## config.mk

```make
export PLATFORM = asap7
export DESIGN_NAME = uart_row_fb_writer
export DESIGN_NICKNAME = d
export VERILOG_FILES = /design/src/rtl/vga_pkg.sv /design/src/rtl/pos_edge.sv /design/src/rtl/uart_row_fb_writer.sv
export SDC_FILE = /design/constraint.sdc
export NUM_CORES = 2
export LEC_CHECK = 0
export ABC_AREA = 0
export BUFFER_PORTS_ARGS = -buffer_cell BUFx2_ASAP7_75t_R
export CORE_AREA = 1.5 1.5 66.7 66.9
export CORNER = BC
export CTS_CLUSTER_SIZE = 24
export DETAILED_ROUTE_END_ITERATION = 6
export DIE_AREA = 0 0 68.2 68.4
export PLACE_DENSITY = 0.61
export SLEW_MARGIN = 20
export SYNTH_ARGS = -nofsm -noshare
export SYNTH_HDL_FRONTEND = slang
export SYNTH_HIERARCHICAL = 1
export SYNTH_MINIMUM_KEEP_SIZE = 0
export SYNTH_SLANG_ARGS = --single-unit
```

## constraint.sdc

```tcl
# times in ps, capacitances in fF
create_clock -name clk -period 380 [get_ports clk]
set_input_delay 19 -clock clk [delete_from_list [all_inputs] [get_ports clk]]
set_output_delay 19 -clock clk [all_outputs]
set_load 1 [all_outputs]
```

## src/rtl/vga_pkg.sv

```systemverilog
// Frame-buffer geometry shared by the UART row writer and the VGA scan-out.
package vga_pkg;
    localparam int Wight     = 640;
    localparam int Height    = 480;
    localparam int PIX_BITS  = 3;
    localparam int WORD_PIX  = 8;
    localparam int WORDS_ROW = Wight / WORD_PIX;
    localparam int ADDR_W    = 16;

    localparam int ROW_IDX_W = 9;
    localparam int ROW_BITS  = PIX_BITS * Wight;
    localparam int WORD_BITS = PIX_BITS * WORD_PIX;
    localparam int K_W       = $clog2(WORDS_ROW);

    localparam logic [ROW_IDX_W-1:0] ROW_LIMIT = ROW_IDX_W'(Height);
    localparam logic [ROW_IDX_W-1:0] ROW_LAST  = ROW_IDX_W'(Height - 1);
    localparam logic [K_W-1:0]       K_LAST    = K_W'(WORDS_ROW - 1);

    typedef enum logic [1:0] {IDLE, WRITE, DONE} fb_wr_state_t;

    // Word k of a packed row; pixel 8k lands in the LSBs.
    function automatic logic [WORD_BITS-1:0] row_word(input logic [ROW_BITS-1:0] row,
                                                      input logic [K_W-1:0] k);
        return row[int'(k)*WORD_BITS +: WORD_BITS];
    endfunction
endpackage

```

## src/rtl/pos_edge.sv

```systemverilog
// Rising-edge detector; the first cycle after reset only primes the history bit.
module pos_edge (
    input  logic clk,
    input  logic rst,
    input  logic in,
    output logic rise
);
    logic in_q;
    logic armed;

    always_ff @(posedge clk) begin
        if (rst) begin
            in_q  <= 1'b0;
            armed <= 1'b0;
        end else begin
            in_q  <= in;
            armed <= 1'b1;
        end
    end

    assign rise = armed && in && !in_q;
endmodule

```

## src/rtl/uart_row_fb_writer.sv

```systemverilog
// Captures completed UART pixel rows and streams them into the frame buffer as packed words.
module uart_row_fb_writer
    import vga_pkg::*;
(
    input  logic                 clk,
    input  logic                 rst,
    input  logic [ROW_IDX_W-1:0] row_in,
    input  logic [ROW_BITS-1:0]  row_data_in,
    input  logic                 row_done_in,
    output logic                 mem_wr_en,
    output logic [ADDR_W-1:0]    mem_wr_addr,
    output logic [WORD_BITS-1:0] mem_wr_data,
    input  logic                 mem_wr_ready,
    output logic                 busy,
    output logic                 row_written,
    output logic                 frame_done,
    output logic                 err_row_range,
    output logic                 err_overrun
);
    fb_wr_state_t         state;
    logic                 rise;
    logic [K_W-1:0]       k;
    logic [K_W-1:0]       k_inc;
    logic [ROW_IDX_W-1:0] row_q;
    logic [ROW_BITS-1:0]  row_data_q;
    logic [ADDR_W-1:0]    base;

    pos_edge u_rise (
        .clk  (clk),
        .rst  (rst),
        .in   (row_done_in),
        .rise (rise)
    );

    assign k_inc = k + K_W'(1);

    always_ff @(posedge clk) begin
        if (rst) begin
            state         <= IDLE;
            k             <= '0;
            row_q         <= '0;
            row_data_q    <= '0;
            base          <= '0;
            mem_wr_en     <= 1'b0;
            mem_wr_addr   <= '0;
            mem_wr_data   <= '0;
            busy          <= 1'b0;
            row_written   <= 1'b0;
            frame_done    <= 1'b0;
            err_row_range <= 1'b0;
            err_overrun   <= 1'b0;
        end else begin
            row_written   <= 1'b0;
            frame_done    <= 1'b0;
            err_row_range <= 1'b0;
            err_overrun   <= 1'b0;
            case (state)
                IDLE: begin
                    if (rise) begin
                        if (row_in < ROW_LIMIT) begin
                            row_q       <= row_in;
                            row_data_q  <= row_data_in;
                            base        <= ADDR_W'(row_in) * ADDR_W'(WORDS_ROW);
                            mem_wr_addr <= ADDR_W'(row_in) * ADDR_W'(WORDS_ROW);
                            mem_wr_data <= row_data_in[WORD_BITS-1:0];
                            k           <= '0;
                            mem_wr_en   <= 1'b1;
                            busy        <= 1'b1;
                            state       <= WRITE;
                        end else begin
                            err_row_range <= 1'b1;
                        end
                    end
                end
                WRITE: begin
                    if (rise) err_overrun <= 1'b1;
                    if (mem_wr_ready) begin
                        if (k == K_LAST) begin
                            mem_wr_en   <= 1'b0;
                            row_written <= 1'b1;
                            frame_done  <= (row_q == ROW_LAST);
                            state       <= DONE;
                        end else begin
                            k           <= k_inc;
                            mem_wr_addr <= base + ADDR_W'(k_inc);
                            mem_wr_data <= row_word(row_data_q, k_inc);
                        end
                    end
                end
                DONE: begin
                    if (rise) err_overrun <= 1'b1;
                    busy  <= 1'b0;
                    state <= IDLE;
                end
                default: state <= IDLE;
            endcase
        end
    end
endmodule
```

Word-level counts from Yosys, hierarchy flattened
Cells that the tools add are included.
{"block": "totals", "reg_bits": 1998, "input_bits": 1933, "output_inout_bits": 46, "elab_cells": 82}
{"block": "classes", "n_addsub": 2, "n_mul": 2, "magnitude_cmp": 1, "n_eq_ne": 9, "n_shift": 1, "n_mux": 30, "bitwise": 6, "n_reduce_logical": 16}
{"op": "$shiftx A1920 B13 Y24", "n": 1}
{"op": "$mux W24", "n": 4}
{"op": "$mux W16", "n": 4}
{"op": "$pmux W24 S2", "n": 1}
{"op": "$pmux W16 S2", "n": 1}
{"op": "$mux W7", "n": 4}
{"op": "$add A16 B7 Y16", "n": 1}
{"op": "$pmux W7 S2", "n": 1}
{"op": "$mul A9 B3 Y12 const B", "n": 1}
{"op": "$ne A2 B2 Y1 const B", "n": 5}
{"op": "$reduce_and A5 Y1", "n": 2}
{"op": "$eq A9 B9 Y1 const B", "n": 1}
{"op": "$lt A9 B9 Y1 const B", "n": 1}
{"op": "$mul A7 B2 Y9 const B", "n": 1}
{"op": "$mux W1", "n": 8}
{"op": "$mux W2", "n": 4}
{"op": "$add A7 B1 Y7 const B", "n": 1}
{"op": "$eq A7 B7 Y1 const B", "n": 1}
{"op": "$not A1 Y1", "n": 6}
{"op": "$reduce_and A3 Y1", "n": 2}
{"op": "$reduce_or A3 Y1", "n": 2}
{"op": "$pmux W1 S2", "n": 2}
{"op": "$pmux W2 S2", "n": 1}
{"op": "$reduce_and A4 Y1", "n": 1}
{"op": "other kinds (8)", "n": 11}

Logic depth before layout (Yosys ltp)
{"block": "depth", "word_depth": 6, "ltp_mapped": 13}

Cells and area by module
The synthesis kept the hierarchy.
{"mod": "uart_row_fb_writer", "instances": 1, "cells_per_inst": 9600, "area_per_inst_um2": 1335.878, "seq_area_each_um2": 580.284}
{"mod": "pos_edge", "instances": 1, "cells_per_inst": 6, "area_per_inst_um2": 0.962, "seq_area_each_um2": 0.583}

Least setup slack after synthesis
OpenSTA, ideal clock, no wires.
{"block": "synth_timing", "kind": "flip-flop to flip-flop", "startpoint": "register k[2]", "endpoint": "register mem_wr_addr[10]", "setup_ps": 15.2, "arrival_time_ps": 302.3, "t_required_ps": 364.8, "path_slack_ps": 62.5, "stages_incl_launch_ff": 13, "n_path_buf": 2, "synth_period_minus_slack_ps": 317.5, "path_cell_list": "DFFHQNx1 BUFx6f OR4x1 XNOR2x2 BUFx2 OR2x2 FAx1 INVx1 MAJx2 OR4x1 XOR2x2 AO21x1 OA211x2"}
{"block": "synth_between", "elab_chain_cells": 5}
{"item": "from (decl)", "line_no": "uart_row_fb_writer.sv:22", "text": "logic [K_W-1:0] k;"}
{"item": "from (signal assigned)", "line_no": "uart_row_fb_writer.sv:84", "text": "k <= k_inc;"}
{"item": "$add A7 B1 Y7", "line_no": "uart_row_fb_writer.sv:35", "text": "assign k_inc = k + K_W'(1);"}
{"item": "$add A16 B7 Y16", "line_no": "uart_row_fb_writer.sv:85", "text": "mem_wr_addr <= base + ADDR_W'(k_inc);"}
{"item": "$mux W16", "line_no": "uart_row_fb_writer.sv:78", "text": "if (k == K_LAST) begin"}
{"item": "$mux W16", "line_no": "uart_row_fb_writer.sv:77", "text": "if (mem_wr_ready) begin"}
{"item": "$pmux W16 S2", "line_no": "uart_row_fb_writer.sv:57", "text": "case (state)"}
{"item": "to (signal assigned)", "line_no": "uart_row_fb_writer.sv:64", "text": "mem_wr_addr <= ADDR_W'(row_in) * ADDR_W'(WORDS_ROW);"}
{"item": "to (signal assigned)", "line_no": "uart_row_fb_writer.sv:85"}
{"item": "to (decl)", "line_no": "uart_row_fb_writer.sv:11", "text": "output logic [ADDR_W-1:0] mem_wr_addr,"}
Parallel ways exist; a longest one is shown, timed or not. The select of a mux whose other input is x is not followed.
A chain may end at the register's enable or synchronous reset.

Worst setup path in the final report
{"block": "layout_timing", "startpoint": "register state[1]", "endpoint": "register row_data_q[957]"}
{"block": "layout_between", "elab_chain_cells": 2}
{"item": "from (decl)", "line_no": "uart_row_fb_writer.sv:20", "text": "fb_wr_state_t state;"}
{"item": "from (signal assigned)", "line_no": "uart_row_fb_writer.sv:39", "text": "state <= IDLE;"}
{"item": "from (signal assigned)", "line_no": "uart_row_fb_writer.sv:69", "text": "state <= WRITE;"}
{"item": "from (signal assigned)", "line_no": "uart_row_fb_writer.sv:82", "text": "state <= DONE;"}
{"item": "$logic_not A2 Y1", "line_no": "uart_row_fb_writer.sv:57"}
{"item": "$reduce_and A3 Y1 (no source line)"}
{"item": "to (signal assigned)", "line_no": "uart_row_fb_writer.sv:62", "text": "row_data_q <= row_data_in;"}
{"item": "to (decl)", "line_no": "uart_row_fb_writer.sv:25", "text": "logic [ROW_BITS-1:0] row_data_q;"}
No other way between the ends.

==> results.md <==
| Parameter | This run | Unit |
|---|---|---|
| Via count normalized by instance count | 8.16 | - |
| Quantity of I/O buffers inserted on ports | 1978 | - |
| Global routing M2 resource utilization | 0.337 | - |
| DIE WIDTH | 68.2 | um |
| Routed wire length on M3 | 33000 | um |
| Post-synth net total | 11.5k | - |
| Hold/Removal Path Class | in -> reg | - |
| Final Max Tran Viols | 0 | - |
| M4 WL | 9330 | um |
| First-pass GRT wire length | 85300 | um |
| Gate count of the mapped netlist | 9606 | - |
| Worst Path Arrival | 504 | ps |
| Critical path launch point type | flip-flop | - |
| Final Non-Filler Cells | 17.1k | - |
| Reported max-cap violation count | 0 | - |
| Drt first-iter violations | 4160 | - |
| Bufs and invs on worst path | 4 | - |
| Sum of internal, switching and leakage power | 21.6 | mW |
| Number of search-and-repair iterations in the first detailed-routing pass | 5 | - |
| Worst slack after detailed placement | -0.518 | ps |
| Number of I/O pins | 1979 | - |
| Number of global-route vias before repair | 104k | - |
| Congestion Overflow GR | 0 | - |
| Clock Sinks | 1992 | - |
| Final setup slack of the worst path | -27.4 | ps |
| Mapped Avg Cell Area | 0.139 | sq um |
| Maximum buffer depth of the clock tree | 4 | - |
| Final hold violation count | 1954 | - |
| Antenna diode count | 0 | - |
| Number of setup violations in the final report | 70 | - |
| Maximum achievable frequency | 2450 | MHz |
| Largest delay contributor family on the critical path | buffers and inverters | - |
| Launch instance of the worst register-to-register path | state[1]$_SDFFE_PP0P_ | - |
| Crit Path Class | reg -> reg | - |
| M3 track demand over resource | 0.319 | - |
| DP Wirelength | 51800 | um |
| Most crowded layer after global routing | M2 | - |
| Clock Tree Root | BUFx16f_ASAP7_75t_R | - |
| Violations in the final reports | negative hold slack, negative setup slack | - |
| Post-synthesis sequential element count | 1992 | - |
| Number of buffers created by CTS | 114 | - |
| Transition at the pin with the smallest max-transition slack | 281 | ps |
| Cell types occupying the most area after synthesis | DFFHQNx1_ASAP7_75t_R 43%, OA211x2_ASAP7_75t_R 18%, NAND2x1_ASAP7_75t_R 13%, BUFx2_ASAP7_75t_R 5.5%, OA21x2_ASAP7_75t_R 3.7% | - |
| Post-Syn Area | 1340 | sq um |
| Run status | complete, but fails checks | - |
| PD cells | 11200 | nW/um^2 |
| Height of the die | 68.4 | um |
| Growth of design area from synthesis to finish | 43.7 | % |
| WL/cell | 4.02 | um |
| VDD IR max | 0.0109 | V |
| Start point of the critical path | state[1]$_SDFFE_PP0P_ | - |
| Critical path cell sequence | INVx1 > OR4x2 > BUFx6f > BUFx24 > OA211x2 > BUFx2 | - |
| Largest driver fanout on the critical path | 126 | - |
| Post-Route Skew | 14.4 | ps |
| Most used flip-flop cell after synthesis | DFFHQNx1_ASAP7_75t_R | - |
| Crit-path slowest cell | OR4x2_ASAP7_75t_R | - |
| Worst path required time | 477 | ps |
| Starting utilization of the core area | 0.315 | - |
| Slowest Stage Delay on Critical Path | 75 | ps |
| Commonest cells after routing, fill and taps aside | 7213 x BUFx2_ASAP7_75t_R, 2055 x OA211x2_ASAP7_75t_R, 1989 x DFFHQNx1_ASAP7_75t_R | - |
| Total die area | 4660 | sq um |
| Count of yosys warnings during synthesis | 33 | - |
| M2 Routed Length | 22900 | um |
| Area of the core | 4240 | sq um |
| Origin of the worst min-delay path | row_data_in[1091] | - |
| Final routed DRC violation total | 0 | - |
| Global routing M4 resource utilization | 0.0771 | - |
| Pin count of the biggest net entering global routing | 137 | - |
| Kind of capture point of the worst setup path | flip-flop | - |
| Unrepaired setup endpoints after global routing | true | - |
| Max-slew headroom | 0.123 | - |
| Yosys top cell area share | 0.435 | - |
| Leakage dissipation | 1280 | nW |
| Register area share after synthesis | 0.435 | - |
| Routed Wire Length | 68800 | um |
| Antenna Violating Nets Remaining | 0 | - |
| Placed cell count | 11.7k | - |
| Biggest area consumer among synthesized cells | DFFHQNx1_ASAP7_75t_R | - |
| Overall routing resource usage | 0.161 | - |
| Share of cells above drive strength 1 | 0.667 | - |
| Clock-pin transition on the worst setup and hold timing paths | 16 | ps |
| Number of distinct library cells after synthesis | 45 | - |
| Routability Congestion | 0.633 | - |
| Final Critical Period | 407 | ps |
| CTS tree | done | - |
| Post-route clock period utilization | 1.07 | - |
| Max H-tree Level | 3 | - |
| Vias post-DR | 139k | - |
| Async SR Flop Fraction | 0 | - |
| Most frequent standard cell in the layout excluding fill and tap cells | BUFx2_ASAP7_75t_R | - |
| Source-to-sink clock delay at the later pin of the worst-skew pair | 111 | ps |
| Layout Nets | 18.2k | - |
| Site row count | 241 | - |
| Final Hold Slack | -52.2 | ps |
[flip-flops by register name, summed over array words and instances (netlist names), 2 cells and up]
name / count
row_q: 7
k: 5
row_data_q: 1920
mem_wr_data: 24
mem_wr_addr: 14
state: 2
base: 12
[worst paths after layout]
kind	end	slack, ps	cells past startpoint
worst max-delay path	row_data_q[957]$_SDFFE_PP0P_	-27	6
worst min-delay path	row_data_q[1091]$_SDFFE_PP0P_	-52	2
worst min register to register	mem_wr_data[19]$_SDFFE_PP0P_	43	1
worst max register to register	row_data_q[957]$_SDFFE_PP0P_	-27	6
[cell families (layout without fill, tap and decap cells)]
kind of cell,Yosys count,in the layout,synth area share
AOI/OAI and AO/OA,3613,3613,0.315
xor gates and xnor gates,26,26,0.00312
adders and majority gates,8,8,0.00100
buffers and inverters,1148,7909,0.0601
DFF,1992,1992,0.435
and+or+nand+nor,2819,2819,0.186
[synth_stat cells, types with 3 or more instances]
master                   n
AOI211x1_ASAP7_75t_R     5
OA31x2_ASAP7_75t_R       3
BUFx3_ASAP7_75t_R       10
AND2x2_ASAP7_75t_R     174
OR2x2_ASAP7_75t_R      218
NOR3x1_ASAP7_75t_R       3
AOI21x1_ASAP7_75t_R     24
OAI21x1_ASAP7_75t_R     42
INVx1_ASAP7_75t_R      126
OA33x2_ASAP7_75t_R       7
XNOR2x2_ASAP7_75t_R     19
NAND2x1_ASAP7_75t_R   1958
DFFHQNx1_ASAP7_75t_R  1992
BUFx2_ASAP7_75t_R     1004
AO22x1_ASAP7_75t_R     191
AO21x1_ASAP7_75t_R     336
AO221x1_ASAP7_75t_R    148
AOI22x1_ASAP7_75t_R      6
FAx1_ASAP7_75t_R         4
MAJx2_ASAP7_75t_R        4
OR4x1_ASAP7_75t_R       22
OA21x2_ASAP7_75t_R     479
AND5x1_ASAP7_75t_R       4
OR3x1_ASAP7_75t_R      264
AO222x2_ASAP7_75t_R     45
AO32x1_ASAP7_75t_R      89
AND3x1_ASAP7_75t_R      73
OAI22x1_ASAP7_75t_R     84
XOR2x2_ASAP7_75t_R       7
NOR2x1_ASAP7_75t_R       8
OA222x2_ASAP7_75t_R     17
OA22x2_ASAP7_75t_R      81
AND4x1_ASAP7_75t_R      89
OA211x2_ASAP7_75t_R   2055
[cell type report]
cell class	instances	area, sq um
clock inverters	39	6.44
inverters	129	5.83
flip-flops and latches	1992	581
fillers	19800	2320
clock buffers	164	60.1
multi-input cells	6466	676
repair buffers	7577	570
well taps	725	21.1
[timing repair]
action                                 4_1_cts  5_1_grt
resized for setup                            3       26
setup buffers                                1        8
pin swaps                                    3       16
endpoints found under the hold margin     1992     1978
hold buffers                              2373     2851
cloned                                       0        1
setup endpoints to repair                    9       23
[where the power goes]
part	internal, mW	total (mW)	switching [mW]
sequential	8.67	9.14	0.474
clock	4.84	8.07	3.24
combinational	2.57	4.35	1.78
[through the flow]
stage | utilization | hold slack [ps] | cell area [sq um] | TNS [ps]
after detailed placement | 0.347 | 35.6 | 1470 | -0.580
final | 0.453 | -52.2 | 1920 | -735
after global placement | 0.347 | 35.5 | 1470 | -3.67
after CTS | 0.403 | -88.8 | 1710 | 0
after floorplan | - | 13.0 | 1340 | 0
after global routing | 0.453 | -60.6 | 1920 | -19.8
[metal layers]
| layer | vias to the layer above | part of all wire |
|---|---|---|
| M1 | 48400 | - |
| M6 | 4 | 0.00022 |
| M3 | 12600 | 0.48 |
| M7 | - | 0.000058 |
| M2 | 76300 | 0.33 |
| M4 | 2036 | 0.14 |
| M5 | 22 | 0.051 |
Power figures use the tool's default switching activity.
